File: config.mk
export PLATFORM = asap7
export DESIGN_NAME = spmv_pair_feeder
export DESIGN_NICKNAME = d
export VERILOG_FILES = /design/src/rtl/spmv_pair_feeder.sv
export SDC_FILE = /design/constraint.sdc
export NUM_CORES = 1
export LEC_CHECK = 0
export ABC_CLOCK_PERIOD_IN_PS = 310
export BUFFER_PORTS_ARGS = -buffer_cell BUFx4_ASAP7_75t_R
export CORE_MARGIN = 1.5
export CORE_UTILIZATION = 49
export CORNER = TC
export DETAILED_ROUTE_END_ITERATION = 7
export HOLD_SLACK_MARGIN = 12.0
export PLACE_DENSITY = 0.89
export SYNTH_ARGS = -nofsm -noshare
export SYNTH_HDL_FRONTEND = slang
export SYNTH_SLANG_ARGS = --single-unit
File: constraint.sdc
# times in ps, capacitances in fF
create_clock -name clk -period 310 [get_ports clk]
set_input_delay 46.5 -clock clk [delete_from_list [all_inputs] [get_ports clk]]
set_output_delay 46.5 -clock clk [all_outputs]
set_load 1 [all_outputs]
File: src/rtl/spmv_pair_feeder.sv
// Producer for a dual-lane SpMV processing element: packs column-ordered
// nonzeros two per beat, drops zero entries, pads odd columns, counts overlaps.
module spmv_pair_feeder #(
    parameter int NUM_COLS = 64,
    parameter int CNT_W    = 16
) (
    input  logic             clk,
    input  logic             reset_n,
    input  logic             start,
    input  logic             vec_valid,
    output logic             vec_ready,
    input  logic [31:0]      vec_data,
    input  logic             in_valid,
    output logic             in_ready,
    input  logic [31:0]      in_val,
    input  logic [11:0]      in_row,
    input  logic             in_last,
    output logic             out_valid,
    input  logic             out_ready,
    output logic [31:0]      val1,
    output logic [31:0]      val2,
    output logic [11:0]      rowIdx1,
    output logic [11:0]      rowIdx2,
    output logic             tag1,
    output logic             tag2,
    output logic [31:0]      vec,
    input  logic             overlap,
    output logic [CNT_W-1:0] ovl_cnt,
    output logic             busy,
    output logic             done
);

    localparam int COL_W = (NUM_COLS > 1) ? $clog2(NUM_COLS) : 1;
    localparam logic [COL_W-1:0] LAST_COL = COL_W'(NUM_COLS - 1);

    typedef enum logic [2:0] {
        S_IDLE,
        S_VEC,
        S_A,
        S_B,
        S_EMIT
    } state_t;

    state_t           state;
    logic [COL_W-1:0] col_cnt;
    logic             col_end;

    logic vec_fire;
    logic in_fire;
    logic out_fire;
    logic in_zero;
    logic last_col;

    assign vec_fire = vec_valid & vec_ready;
    assign in_fire  = in_valid & in_ready;
    assign out_fire = out_valid & out_ready;
    // Bitwise compare, so -0.0 (0x80000000) counts as a real nonzero.
    assign in_zero  = (in_val == 32'd0);
    assign last_col = (col_cnt == LAST_COL);

    // Lane tags identify the lanes, not the data; they never change.
    assign tag1 = 1'b0;
    assign tag2 = 1'b1;

    always_ff @(posedge clk or negedge reset_n) begin
        if (!reset_n) begin
            state     <= S_IDLE;
            col_cnt   <= '0;
            col_end   <= 1'b0;
            vec_ready <= 1'b0;
            in_ready  <= 1'b0;
            out_valid <= 1'b0;
            busy      <= 1'b0;
            done      <= 1'b0;
            val1      <= '0;
            val2      <= '0;
            rowIdx1   <= '0;
            rowIdx2   <= '0;
            vec       <= '0;
        end else begin
            done <= 1'b0;
            case (state)
                S_IDLE: begin
                    if (start) begin
                        col_cnt   <= '0;
                        vec_ready <= 1'b1;
                        busy      <= 1'b1;
                        state     <= S_VEC;
                    end
                end

                S_VEC: begin
                    if (vec_fire) begin
                        vec       <= vec_data;
                        vec_ready <= 1'b0;
                        in_ready  <= 1'b1;
                        state     <= S_A;
                    end
                end

                S_A: begin
                    if (in_fire) begin
                        if (!in_zero) begin
                            val1    <= in_val;
                            rowIdx1 <= in_row;
                            if (in_last) begin
                                val2      <= '0;
                                rowIdx2   <= '0;
                                col_end   <= 1'b1;
                                in_ready  <= 1'b0;
                                out_valid <= 1'b1;
                                state     <= S_EMIT;
                            end else begin
                                state <= S_B;
                            end
                        end else if (in_last) begin
                            // Column held only zeros: nothing to emit, move on.
                            in_ready <= 1'b0;
                            if (last_col) begin
                                done    <= 1'b1;
                                col_cnt <= '0;
                                busy    <= 1'b0;
                                state   <= S_IDLE;
                            end else begin
                                col_cnt   <= col_cnt + COL_W'(1);
                                vec_ready <= 1'b1;
                                state     <= S_VEC;
                            end
                        end
                    end
                end

                S_B: begin
                    if (in_fire && (!in_zero || in_last)) begin
                        val2      <= in_zero ? 32'd0 : in_val;
                        rowIdx2   <= in_zero ? 12'd0 : in_row;
                        col_end   <= in_last;
                        in_ready  <= 1'b0;
                        out_valid <= 1'b1;
                        state     <= S_EMIT;
                    end
                end

                S_EMIT: begin
                    if (out_fire) begin
                        out_valid <= 1'b0;
                        if (!col_end) begin
                            in_ready <= 1'b1;
                            state    <= S_A;
                        end else if (last_col) begin
                            done    <= 1'b1;
                            col_cnt <= '0;
                            busy    <= 1'b0;
                            state   <= S_IDLE;
                        end else begin
                            col_cnt   <= col_cnt + COL_W'(1);
                            vec_ready <= 1'b1;
                            state     <= S_VEC;
                        end
                    end
                end

                default: begin
                    vec_ready <= 1'b0;
                    in_ready  <= 1'b0;
                    out_valid <= 1'b0;
                    busy      <= 1'b0;
                    state     <= S_IDLE;
                end
            endcase
        end
    end

    // Overlap count survives IDLE so it can be read after done; start clears it.
    always_ff @(posedge clk or negedge reset_n) begin
        if (!reset_n) begin
            ovl_cnt <= '0;
        end else if (state == S_IDLE && start) begin
            ovl_cnt <= '0;
        end else if (overlap && busy && (ovl_cnt != {CNT_W{1'b1}})) begin
            ovl_cnt <= ovl_cnt + CNT_W'(1);
        end
    end

endmodule

==> results of run 1 <==
## cell type report
| class | count | area, µm² |
|---|---|---|
| clock buffers | 20 | 3.95 |
| fillers | 840 | 52.3 |
| inverters | 152 | 6.66 |
| flip-flops and latches | 151 | 57.2 |
| well taps | 106 | 3.09 |
| repair buffers | 429 | 39.5 |
| tie cells | 153 | 6.69 |
| clock inverters | 12 | 2.14 |
| multi-input cells | 400 | 37.1 |
## logic make-up (layout without fill, tap and decap cells)
group	count (synthesis)	after routing	synth area share, %
buffers and inverters	191	613	9.65
AO/OA/AOI/OAI	168	168	15.0
AND/OR/NAND/NOR	226	226	19.7
adder cells (fa/ha/maj)	1	1	0.126
XOR/XNOR	5	5	0.767
other	2	153	0.0837
flip-flops	151	151	54.8
## how the worst max path moves through the flow
stage / depth (start not counted) / endpoint / slack (ps)
finish: 7 / ovl_cnt[14] / -11
global route: 7 / ovl_cnt[14] / -18
CTS: 7 / ovl_cnt[14] / -12
detailed placement: 9 / col_cnt[2] / -52
global placement: 9 / col_cnt[2] / -51
floorplan: 7 / ovl_cnt[12] / -24
## power by group
part,internal (mW),switching (mW)
sequential,0.419,0.000331
combinational,0.0535,0.0472
clock,0.288,0.259
## worst max-delay path, stage by stage, from the launching register on
cell	delay, ps
DFFASRHQNx1	61
OR5x1	55
OR4x1	40
OR2x2	27
BUFx3	19
OR5x1	54
NAND2x1	15
AND3x1	27
## what timing repair did
item	in CTS	in global routing
endpoints found under the setup margin	13	13
setup buffers	1	3
endpoints found under the hold margin	156	0
hold buffers	140	0
pin swaps	6	8
cloned	0	0
resized for setup	0	1
## state kept, by name, summed over array words and instances, names as in the netlist, 3 cells and up
name and flops:
vec 32, state 3, ovl_cnt 16, rowIdx1 12, val2 32, val1 32
col_cnt 6, rowIdx2 12
## cell usage in the layout (no fill, tap or decap), drive strengths merged, types with 15 or more instances in the layout
cell,instances
AND2,16
INV,160
NAND2,20
OR4,15
NOR2,81
DFFASRHQN,151
OA21,19
TIEHI,152
AND3,63
BUF,449
AO21,132
## routing by layer
metal  vias to the layer above  track usage (%)
M5                           0             2.72
M7                           -                0
M2                        4943             24.2
M4                         147             5.41
M1                        3332                -
M3                         906             24.8
M6                           0                0
## synthesized netlist by cell type (all sizes together), types with 2 or more instances
cell type	count	area, µm²
AND2	16	1.46
AND3	63	5.53
AO21	132	11.6
AO221	2	0.292
AO32	2	0.233
AOI21	2	0.233
BUF	39	3.44
DFFASRHQN	151	57.2
INV	152	6.65
NAND2	20	1.75
NOR2	81	7.09
OA21	19	1.94
OAI21	9	1.05
OR2	7	0.612
OR3	14	1.22
OR4	15	1.55
OR5	8	0.933
XNOR2	5	0.802
## metrics by stage
| stage | power [mW] | cells | setup TNS (ps) | cell area (µm²) | utilization [%] |
|---|---|---|---|---|---|
| finish | 1.07 | 1423 | -40.4 | 156 | 74.9 |
| global route | 1.09 | 1423 | -86.9 | 156 | 74.9 |
| CTS | 1.07 | 1420 | -38.8 | 156 | 74.8 |
| detailed placement | 0.499 | 1247 | -4211 | 140 | 66.9 |
| global placement | 0.498 | 1247 | -3893 | 140 | 66.9 |
| floorplan | 0.447 | 895 | -246 | 112 | - |
==> results.sh, run 1 <==
export IMPL_post_dp_hpwl_mm=2.08
export IMPL_via_per_inst=6.56
export IMPL_dieArea_um2=310
export IMPL_cts_sinks=151
export IMPL_root_buffer="BUFx4"
export IMPL_firstDrtPassIters=4
export IMPL_rsz0062_at_grt="yes"
export IMPL_grt_ovfl_total=0
export IMPL_clk_pin_slew_ps=19
export IMPL_r2r_end="ovl_cnt[14]"
export IMPL_cap_viol_max_count=0
export IMPL_cp_startpoint="ovl_cnt[1]"
export IMPL_layout_nets=1388
export IMPL_ys_flop_type="DFFASRHQNx1"
export IMPL_holdWs_ps=15.0
export IMPL_hp_class="in -> reg"
export IMPL_final_hold_violation_count=0
export IMPL_synthesis_area_um2=105
export IMPL_period_share_pct=104
export IMPL_irDropWorstVdd_mv=3.82
export IMPL_critPathArrivalTime_ps=386
export IMPL_ant_nets=0
export IMPL_hold_path_end="val1[12]"
export IMPL_crit_path_end_kind="flip-flop"
export IMPL_synth_distinct_cells=31
export IMPL_std_cell_rows=53
export IMPL_top_layer="M5"
export IMPL_rr_worst_depth=7
export IMPL_wl_m4_um=472
export IMPL_cts_htree_levels=4
export IMPL_numCtsBuffers=17
export IMPL_post_route_drc_count=0
export IMPL_setup_ws_ps=-11.3
export IMPL_leakage_nw=155
export IMPL_cts_max_path_buffers=2
export IMPL_die_w_um=17.6
export IMPL_routabilityCongestion=0.578
export IMPL_port_buffers=224
export IMPL_synth_warnings=1
export IMPL_clk_latency_ps=86
export IMPL_required_ps=374
export IMPL_min_delay_start="in_val[12]"
export IMPL_m3_length_mm=1.52
export IMPL_violations="negative setup slack"
export IMPL_timing_slew_headroom_pct=60.3
export IMPL_grt_pass1_wl_mm=4.62
export IMPL_r2r_start="ovl_cnt[1]"
export IMPL_ys_ff_latch=151
export IMPL_cts_tree="done"
export IMPL_hold_depth=5
export IMPL_r2r_slack_ps=-11
export IMPL_fmax_mhz=3110
export IMPL_finalClockSkew_ps=5.78
export IMPL_via_count=9328
export IMPL_syn_area_per_cell_um2=0.140
export IMPL_status="finished, violations left"
export IMPL_core_area_um2=209
export IMPL_m2_length_um=901
export IMPL_grt_max_degree=47
export IMPL_routed_wl_mm=3.01
export IMPL_dr_first_iter_drc_count=301
export IMPL_powerDensity_nw_per_um2=6830
export IMPL_drv_slew=0
export IMPL_wl_per_cell_um=2.11
export IMPL_antenna_cells=0
export IMPL_crit_path_max_fanout=3
export IMPL_die_y_um=17.6
export IMPL_crit_type="reg -> reg"
export IMPL_track_usage_pct=11.7
export IMPL_syn_instance_count=744
export IMPL_start_kind="flip-flop"
export IMPL_io_pins=227
export IMPL_setup_violations=6
export IMPL_syn_to_final_growth_pct=49.6
export IMPL_pre_cts_ws_ps=-51.6
export IMPL_synthArstFlopShare_pct=100
export IMPL_min_period_ps=321
export IMPL_tightest_slew_ps=127
export IMPL_yosysSeqAreaShare_pct=54.8
export IMPL_drive_above_1_share_pct=39.1
export IMPL_start_util_pct=50.1
export IMPL_grt_pass1_vias=8780
No activity file was read; power rests on OpenSTA's default activity.
==> inputs of run 2 (changes only) <==
Settings changed: SKIP_LAST_GASP set to 1.
==> run 2 against run 1 <==
- the flow still finishes with violations (negative setup slack)
- wire length hardly changed
- worst hold slack about the same
- utilization unchanged
- global-route usage unchanged
- maximum frequency decreased by 0.12%
- non-clock buffer count unchanged
- clock power hardly changed
- combinational power is essentially flat
- sequential cell count unchanged
- first-iteration DRC count is the same
- via count about the same
- cell count is the same
- critical endpoint unchanged
==> results.sh, run 2 (same netlist as run 1, synthesis figures left out) <==
export IMPL_status="finished, violations left"
export IMPL_violations="negative setup slack"
export IMPL_r2r_start="ovl_cnt[1]"
export IMPL_setup_ws_ps=-11.7
export IMPL_cts_tree="done"
export IMPL_wl_m4_um=474
export IMPL_layout_nets=1388
export IMPL_combPwrFrac_pct=9.4
export IMPL_p_int_uw=761
export IMPL_multi_input_area_um2=37.1
export IMPL_via_count=9325
export IMPL_reg_top3="val1 x32, val2 x32, vec x32"
export IMPL_crit_type="reg -> reg"
export IMPL_cts_htree_levels=4
export IMPL_via_per_inst=6.55
export IMPL_die_w_um=17.6
export IMPL_clk_pin_slew_ps=19
export IMPL_finalSetupTns_ps=-42.2
export IMPL_powerDensity_nw_per_um2=6830
export IMPL_wl_per_cell_um=2.11
export IMPL_port_buffers=224
export IMPL_track_usage_pct=11.7
export IMPL_post_dp_hpwl_mm=2.08
export IMPL_finalClockSkew_ps=5.71
export IMPL_cap_viol_max_count=0
export IMPL_drv_slew=0
export IMPL_firstDrtPassIters=4
export IMPL_grt_pass1_wl_mm=4.62
export IMPL_routed_wl_mm=3.01
export IMPL_start_util_pct=50.1
export IMPL_fin_cells=1423
export IMPL_regArea_um2=57.2
export IMPL_crit_path_max_fanout=3
export IMPL_m3_length_mm=1.52
export IMPL_leakage_nw=155
export IMPL_tightest_slew_ps=127
export IMPL_irDropWorstVdd_mv=3.81
export IMPL_routabilityCongestion=0.578
export IMPL_drive_above_1_share_pct=39.1
export IMPL_min_delay_start="in_val[12]"
export IMPL_m2_length_um=899
export IMPL_dp_cells=1247
export IMPL_setup_violations=6
export IMPL_clk_latency_ps=86
export IMPL_hp_class="in -> reg"
export IMPL_required_ps=374
export IMPL_pre_cts_ws_ps=-51.6
export IMPL_final_cell_mix="BUFx4 (225), TIEHIx1 (152), INVx1 (151), DFFASRHQNx1 (151), BUFx2 (140)"
export IMPL_grt_ovfl_total=0
export IMPL_post_route_drc_count=0
export IMPL_cts_sinks=151
export IMPL_mostFrequentLayoutCell="BUFx4"
export IMPL_dr_first_iter_drc_count=301
export IMPL_numCtsBuffers=17
export IMPL_swShare_pct=28.7
export IMPL_p_switching_uw=306
export IMPL_crit_path_end_kind="flip-flop"
export IMPL_start_kind="flip-flop"
export IMPL_cp_startpoint="ovl_cnt[1]"
export IMPL_die_y_um=17.6
export IMPL_clkPwrFrac_pct=51.2
export IMPL_io_pins=227
export IMPL_core_area_um2=209
export IMPL_std_cell_rows=53
export IMPL_cts_max_path_buffers=2
export IMPL_seq_power_share_pct=39.3
export IMPL_antenna_cells=0
export IMPL_timing_slew_headroom_pct=60.3
export IMPL_rsz0062_at_grt="yes"
export IMPL_dieArea_um2=310
export IMPL_final_hold_violation_count=0
export IMPL_critPathArrivalTime_ps=386
export IMPL_fill_cells=840
export IMPL_grt_max_degree=47
export IMPL_holdWs_ps=15.0
export IMPL_fmax_mhz=3110
export IMPL_min_period_ps=322
export IMPL_ant_nets=0
export IMPL_period_share_pct=104
export IMPL_syn_to_final_growth_pct=49.6
export IMPL_grt_pass1_vias=8780
export IMPL_root_buffer="BUFx4"
[run 2: cell counts in the layout (fill, tap and decap cells not counted)]
Identical to the previous run, type by type.
[run 2: power by group through the flow]
| stage | Combinational (mW) | Sequential, mW | Clock (mW) |
|---|---|---|---|
| 4_1_cts | 0.0980 | 0.420 | 0.547 |
| 3_5_place_dp | 0.0679 | 0.431 | 0 |
| 2_1_floorplan | 0.0155 | 0.431 | 0 |
| 5_1_grt | 0.105 | 0.419 | 0.568 |
| 6_report | 0.101 | 0.419 | 0.547 |
| 3_3_place_gp | 0.0675 | 0.431 | 0 |
[run 2: repair_timing]
| action | 4_1_cts | 5_1_grt |
|---|---|---|
| setup endpoints to repair | 13 | 13 |
| endpoints found under the hold margin | 156 | 0 |
| gates resized for setup | 0 | 1 |
| cloned | 0 | 0 |
| setup buffers | 1 | 3 |
| pin swaps | 6 | 8 |
| hold buffers | 140 | 0 |
[run 2: layout make-up]
| cell class | instances | area share (%) |
|---|---|---|
| sequential | 151 | 36.6 |
| timing repair buffer | 429 | 25.2 |
| multi-input combinational | 400 | 23.7 |
| tie | 153 | 4.28 |
| inverter | 152 | 4.26 |
| clock buffer | 20 | 2.53 |
| tap | 106 | 1.98 |
| clock inverter | 12 | 1.37 |
[run 2: worst max-delay path: stages, from the launching register on]
cell	delay, ps
DFFASRHQNx1	61
OR5x1	56
OR4x1	41
OR2x2	27
BUFx3	19
OR5x1	54
NAND2x1	15
AND3x1	27
[run 2: worst paths after layout]
path,endpoint,slack [ps],depth (start not counted)
min in group asynchronous,val1[16],23,4
min,val1[12],15,5
max reg2reg,ovl_cnt[14],-12,7
min reg2reg,col_cnt[4],65,1
max,ovl_cnt[14],-12,7
max in group asynchronous,val2[15],185,5
[run 2: stage by stage]
step                util [%]  instance area, µm²  total power [mW]
floorplan                  -                 112             0.447
global placement        66.9                 140             0.498
detailed placement      66.9                 140             0.499
CTS                     74.8                 156              1.07
global route            74.9                 156              1.09
finish                  74.9                 156              1.07
[run 2: layer usage]
| layer | track usage, % | up-vias | share of wire, % |
|---|---|---|---|
| M7 | 0 | - | 0 |
| M6 | 0 | 0 | 0 |
| M5 | 2.72 | 0 | 3.8 |
| M4 | 5.41 | 141 | 16 |
| M3 | 24.8 | 914 | 51 |
| M2 | 24.2 | 4938 | 30 |
| M1 | - | 3332 | - |
==> inputs of run 3 (changes only) <==
Settings changed: ABC_AREA set to 1, CORE_UTILIZATION 49 to 50, SETUP_SLACK_MARGIN set to 5.0.
==> run 3 against run 2 <==
- the flow now finishes without violations
- register-to-register slack better by 16 ps
- wire length rose by 2.2%
- cell count grew 8.6%
- global-route usage down 0.83 points
- area after synthesis up 14%
- sequential cell count is the same
- count of clock-buffer cells in the layout decreased by 1
- critical endpoint is now rowIdx2[11]
- largest cell class unchanged
==> results.sh, run 3 <==
export IMPL_crit_path_end_kind="flip-flop"
export IMPL_crit_type="reg -> reg"
export IMPL_ys_flop_type="DFFASRHQNx1"
export IMPL_setup_violations=0
export IMPL_slowest_delay_ps=60
export IMPL_final_cell_mix="BUFx4 (225), INVx1 (164), BUFx2 (160)"
export IMPL_cp_startpoint="in_ready"
export IMPL_finalClockSkew_ps=6.45
export IMPL_seq_power_share_pct=31.8
export IMPL_crit_chain="INVx2 > NAND2x1 > INVx2 > NAND2x2 > AO21x1 > AOI21x1 > INVx2 > OR2x6 > OAI21x1"
export IMPL_ant_nets=0
export IMPL_grt_use_m2_pct=23.6
export IMPL_combPwrFrac_pct=52.2
export IMPL_std_cell_rows=56
export IMPL_track_usage_pct=10.9
export IMPL_synthesis_area_um2=119
export IMPL_hp_class="in -> reg"
export IMPL_critPathTopFamily="simple AND/OR/NAND/NOR gates"
export IMPL_dieArea_um2=341
export IMPL_drv_slew=0
export IMPL_path_buf_inv=3
export IMPL_post_dp_hpwl_mm=2.09
export IMPL_required_ps=371
export IMPL_antenna_cells=0
export IMPL_synth_top_cell_area_share_pct=47.9
export IMPL_synth_most_common_cell="INVx1"
export IMPL_p_switching_mw=1.29
export IMPL_mostFrequentLayoutCell="BUFx4"
export IMPL_die_y_um=18.5
export IMPL_synth_common_cells="INVx1 (166), DFFASRHQNx1 (151), OAI21x1 (118), NOR2x1 (116), NAND2x1 (111)"
export IMPL_critPathArrivalTime_ps=366
export IMPL_status="finished, final reports clean"
export IMPL_root_buffer="BUFx4"
export IMPL_clk_pin_slew_ps=16
export IMPL_port_buffers=224
export IMPL_powerDensity_nw_per_um2=19600
export IMPL_wl_m4_um=500
export IMPL_synthArstFlopShare_pct=100
export IMPL_routed_wl_mm=3.07
export IMPL_r2r_end="rowIdx2[11]"
export IMPL_p_int_mw=2.03
export IMPL_ys_ff_latch=151
export IMPL_grt_max_degree=55
export IMPL_slowest_stage="DFFASRHQNx1"
export IMPL_regArea_um2=57.2
export IMPL_start_kind="flip-flop"
export IMPL_clk_latency_ps=85
export IMPL_reg_top3="val1 x32, val2 x32, vec x32"
export IMPL_final_hold_violation_count=0
export IMPL_irDropWorstVdd_mv=8.10
export IMPL_grt_pass1_wl_mm=4.81
export IMPL_m3_length_mm=1.47
export IMPL_swShare_pct=38.9
export IMPL_grt_ovfl_total=0
export IMPL_fill_cells=1022
export IMPL_fin_cells=1546
export IMPL_via_per_inst=6.25
export IMPL_firstDrtPassIters=4
export IMPL_io_pins=227
export IMPL_die_w_um=18.5
export IMPL_synth_distinct_cells=28
export IMPL_worstSetupEndpoint="rowIdx2[11]"
export IMPL_min_period_ps=305
export IMPL_m4_usage_pct=5.58
export IMPL_cap_viol_max_count=0
export IMPL_synth_warnings=1
export IMPL_grt_pass1_vias=9092
export IMPL_top_usage_layer="M2"
export IMPL_r2r_slack_ps=5
export IMPL_rsz0062_at_grt="no"
export IMPL_timing_slew_headroom_pct=60.1
export IMPL_crit_top_cell="INVx2"
export IMPL_via_count=9668
export IMPL_syn_area_per_cell_um2=0.137
export IMPL_cts_max_path_buffers=2
export IMPL_routabilityCongestion=0.572
export IMPL_yosysSeqAreaShare_pct=47.9
export IMPL_syn_instance_count=874
export IMPL_tightest_slew_ps=128
export IMPL_finalSetupTns_ps=0
export IMPL_syn_to_final_growth_pct=42.0
export IMPL_synthTopCellsByArea="DFFASRHQNx1 (48%), OAI21x1 (12%), NOR2x1 (8.5%), NAND2x1 (8.1%), AO21x1 (6.6%)"
export IMPL_rr_worst_depth=9
export IMPL_core_area_um2=234
export IMPL_post_route_drc_count=0
export IMPL_dp_cells=1352
export IMPL_clkPwrFrac_pct=16.0
export IMPL_multi_input_area_um2=51.0
export IMPL_start_util_pct=51.2
export IMPL_drive_above_1_share_pct=34.6
export IMPL_numCtsBuffers=17
export IMPL_r2r_start="in_ready"
export IMPL_period_share_pct=98.5
export IMPL_layout_nets=1505
export IMPL_grtUsagem3_pct=21.3
export IMPL_cts_htree_levels=4
export IMPL_wl_per_cell_um=1.99
export IMPL_cts_sinks=151
export IMPL_yosys_area_top_type="DFFASRHQNx1"
export IMPL_crit_path_max_fanout=47
export IMPL_m2_length_um=976
export IMPL_dr_first_iter_drc_count=191
export IMPL_leakage_nw=131
export IMPL_fmax_mhz=3270
export IMPL_cp_depth=9
export IMPL_cts_tree="done"
-- run 3: cells by family (layout without fill, tap and decap cells) --
group	count (synthesis)	count (layout)	share of synthesized area, %
buffers and inverters	212	621	9.62
flip-flops	151	151	47.9
XOR/XNOR	9	9	1.21
AO/OA/AOI/OAI	226	226	19.9
other	2	153	0.0732
AND/OR/NAND/NOR	274	274	21.3
-- run 3: timing repair --
action,in CTS,in global routing
hold endpoints to repair,142,10
setup buffers,0,2
resized for setup,0,8
hold buffers,156,4
endpoints found under the setup margin,0,92
-- run 3: cell type report --
cell class	count	share of cell area (%)
sequential	151	33.7
multi-input combinational	509	30.0
timing repair buffer	417	22.5
inverter	172	4.50
tie	153	3.94
clock buffer	19	2.21
tap	112	1.92
clock inverter	13	1.16
-- run 3: how the worst min path moves through the flow --
stage	cells past startpoint	slack (ps)	from	end
global placement	1	58	ovl_cnt[9]	ovl_cnt[9]
global route	4	12	in_val[20]	val2[20]
floorplan	0	25	reset_n	busy
detailed placement	1	59	reset_n	ovl_cnt[6]
finish	4	15	in_val[20]	val2[20]
CTS	4	12	in_last	col_end
-- run 3: metal layers --
metal / vias to the layer above / part of all wire (%)
M5: 0 / 4.2
M2: 5129 / 32
M6: 0 / 0
M7: - / 0
M1: 3609 / -
M4: 128 / 16
M3: 802 / 48
-- run 3: stage by stage --
| step | utilization, % | setup slack, ps | area, µm² | hold slack (ps) | power (mW) |
|---|---|---|---|---|---|
| 4_1_cts | 72.4 | 6.67 | 169 | 12.4 | 3.30 |
| 3_5_place_dp | 65.0 | 8.05 | 152 | 58.8 | 2.74 |
| 3_3_place_gp | 65.0 | 10.2 | 152 | 58.2 | 2.72 |
| 2_1_floorplan | - | 5.60 | 126 | 25.3 | 2.14 |
| 6_report | 72.7 | 4.61 | 170 | 15.4 | 3.32 |
| 5_1_grt | 72.7 | 2.07 | 170 | 12.0 | 3.44 |
-- run 3: worst min-delay path: stages --
cell     delay (ps)
BUFx2            16
BUFx4            27
NAND2x1          14
OAI21x1           9
-- run 3: power groups by stage --
stage | logic [mW] | clock network, mW | registers [mW]
final | 1.73 | 0.532 | 1.05
after global routing | 1.82 | 0.552 | 1.07
after CTS | 1.72 | 0.533 | 1.05
after detailed placement | 1.68 | 0 | 1.06
after global placement | 1.66 | 0 | 1.06
after floorplan | 1.09 | 0 | 1.05
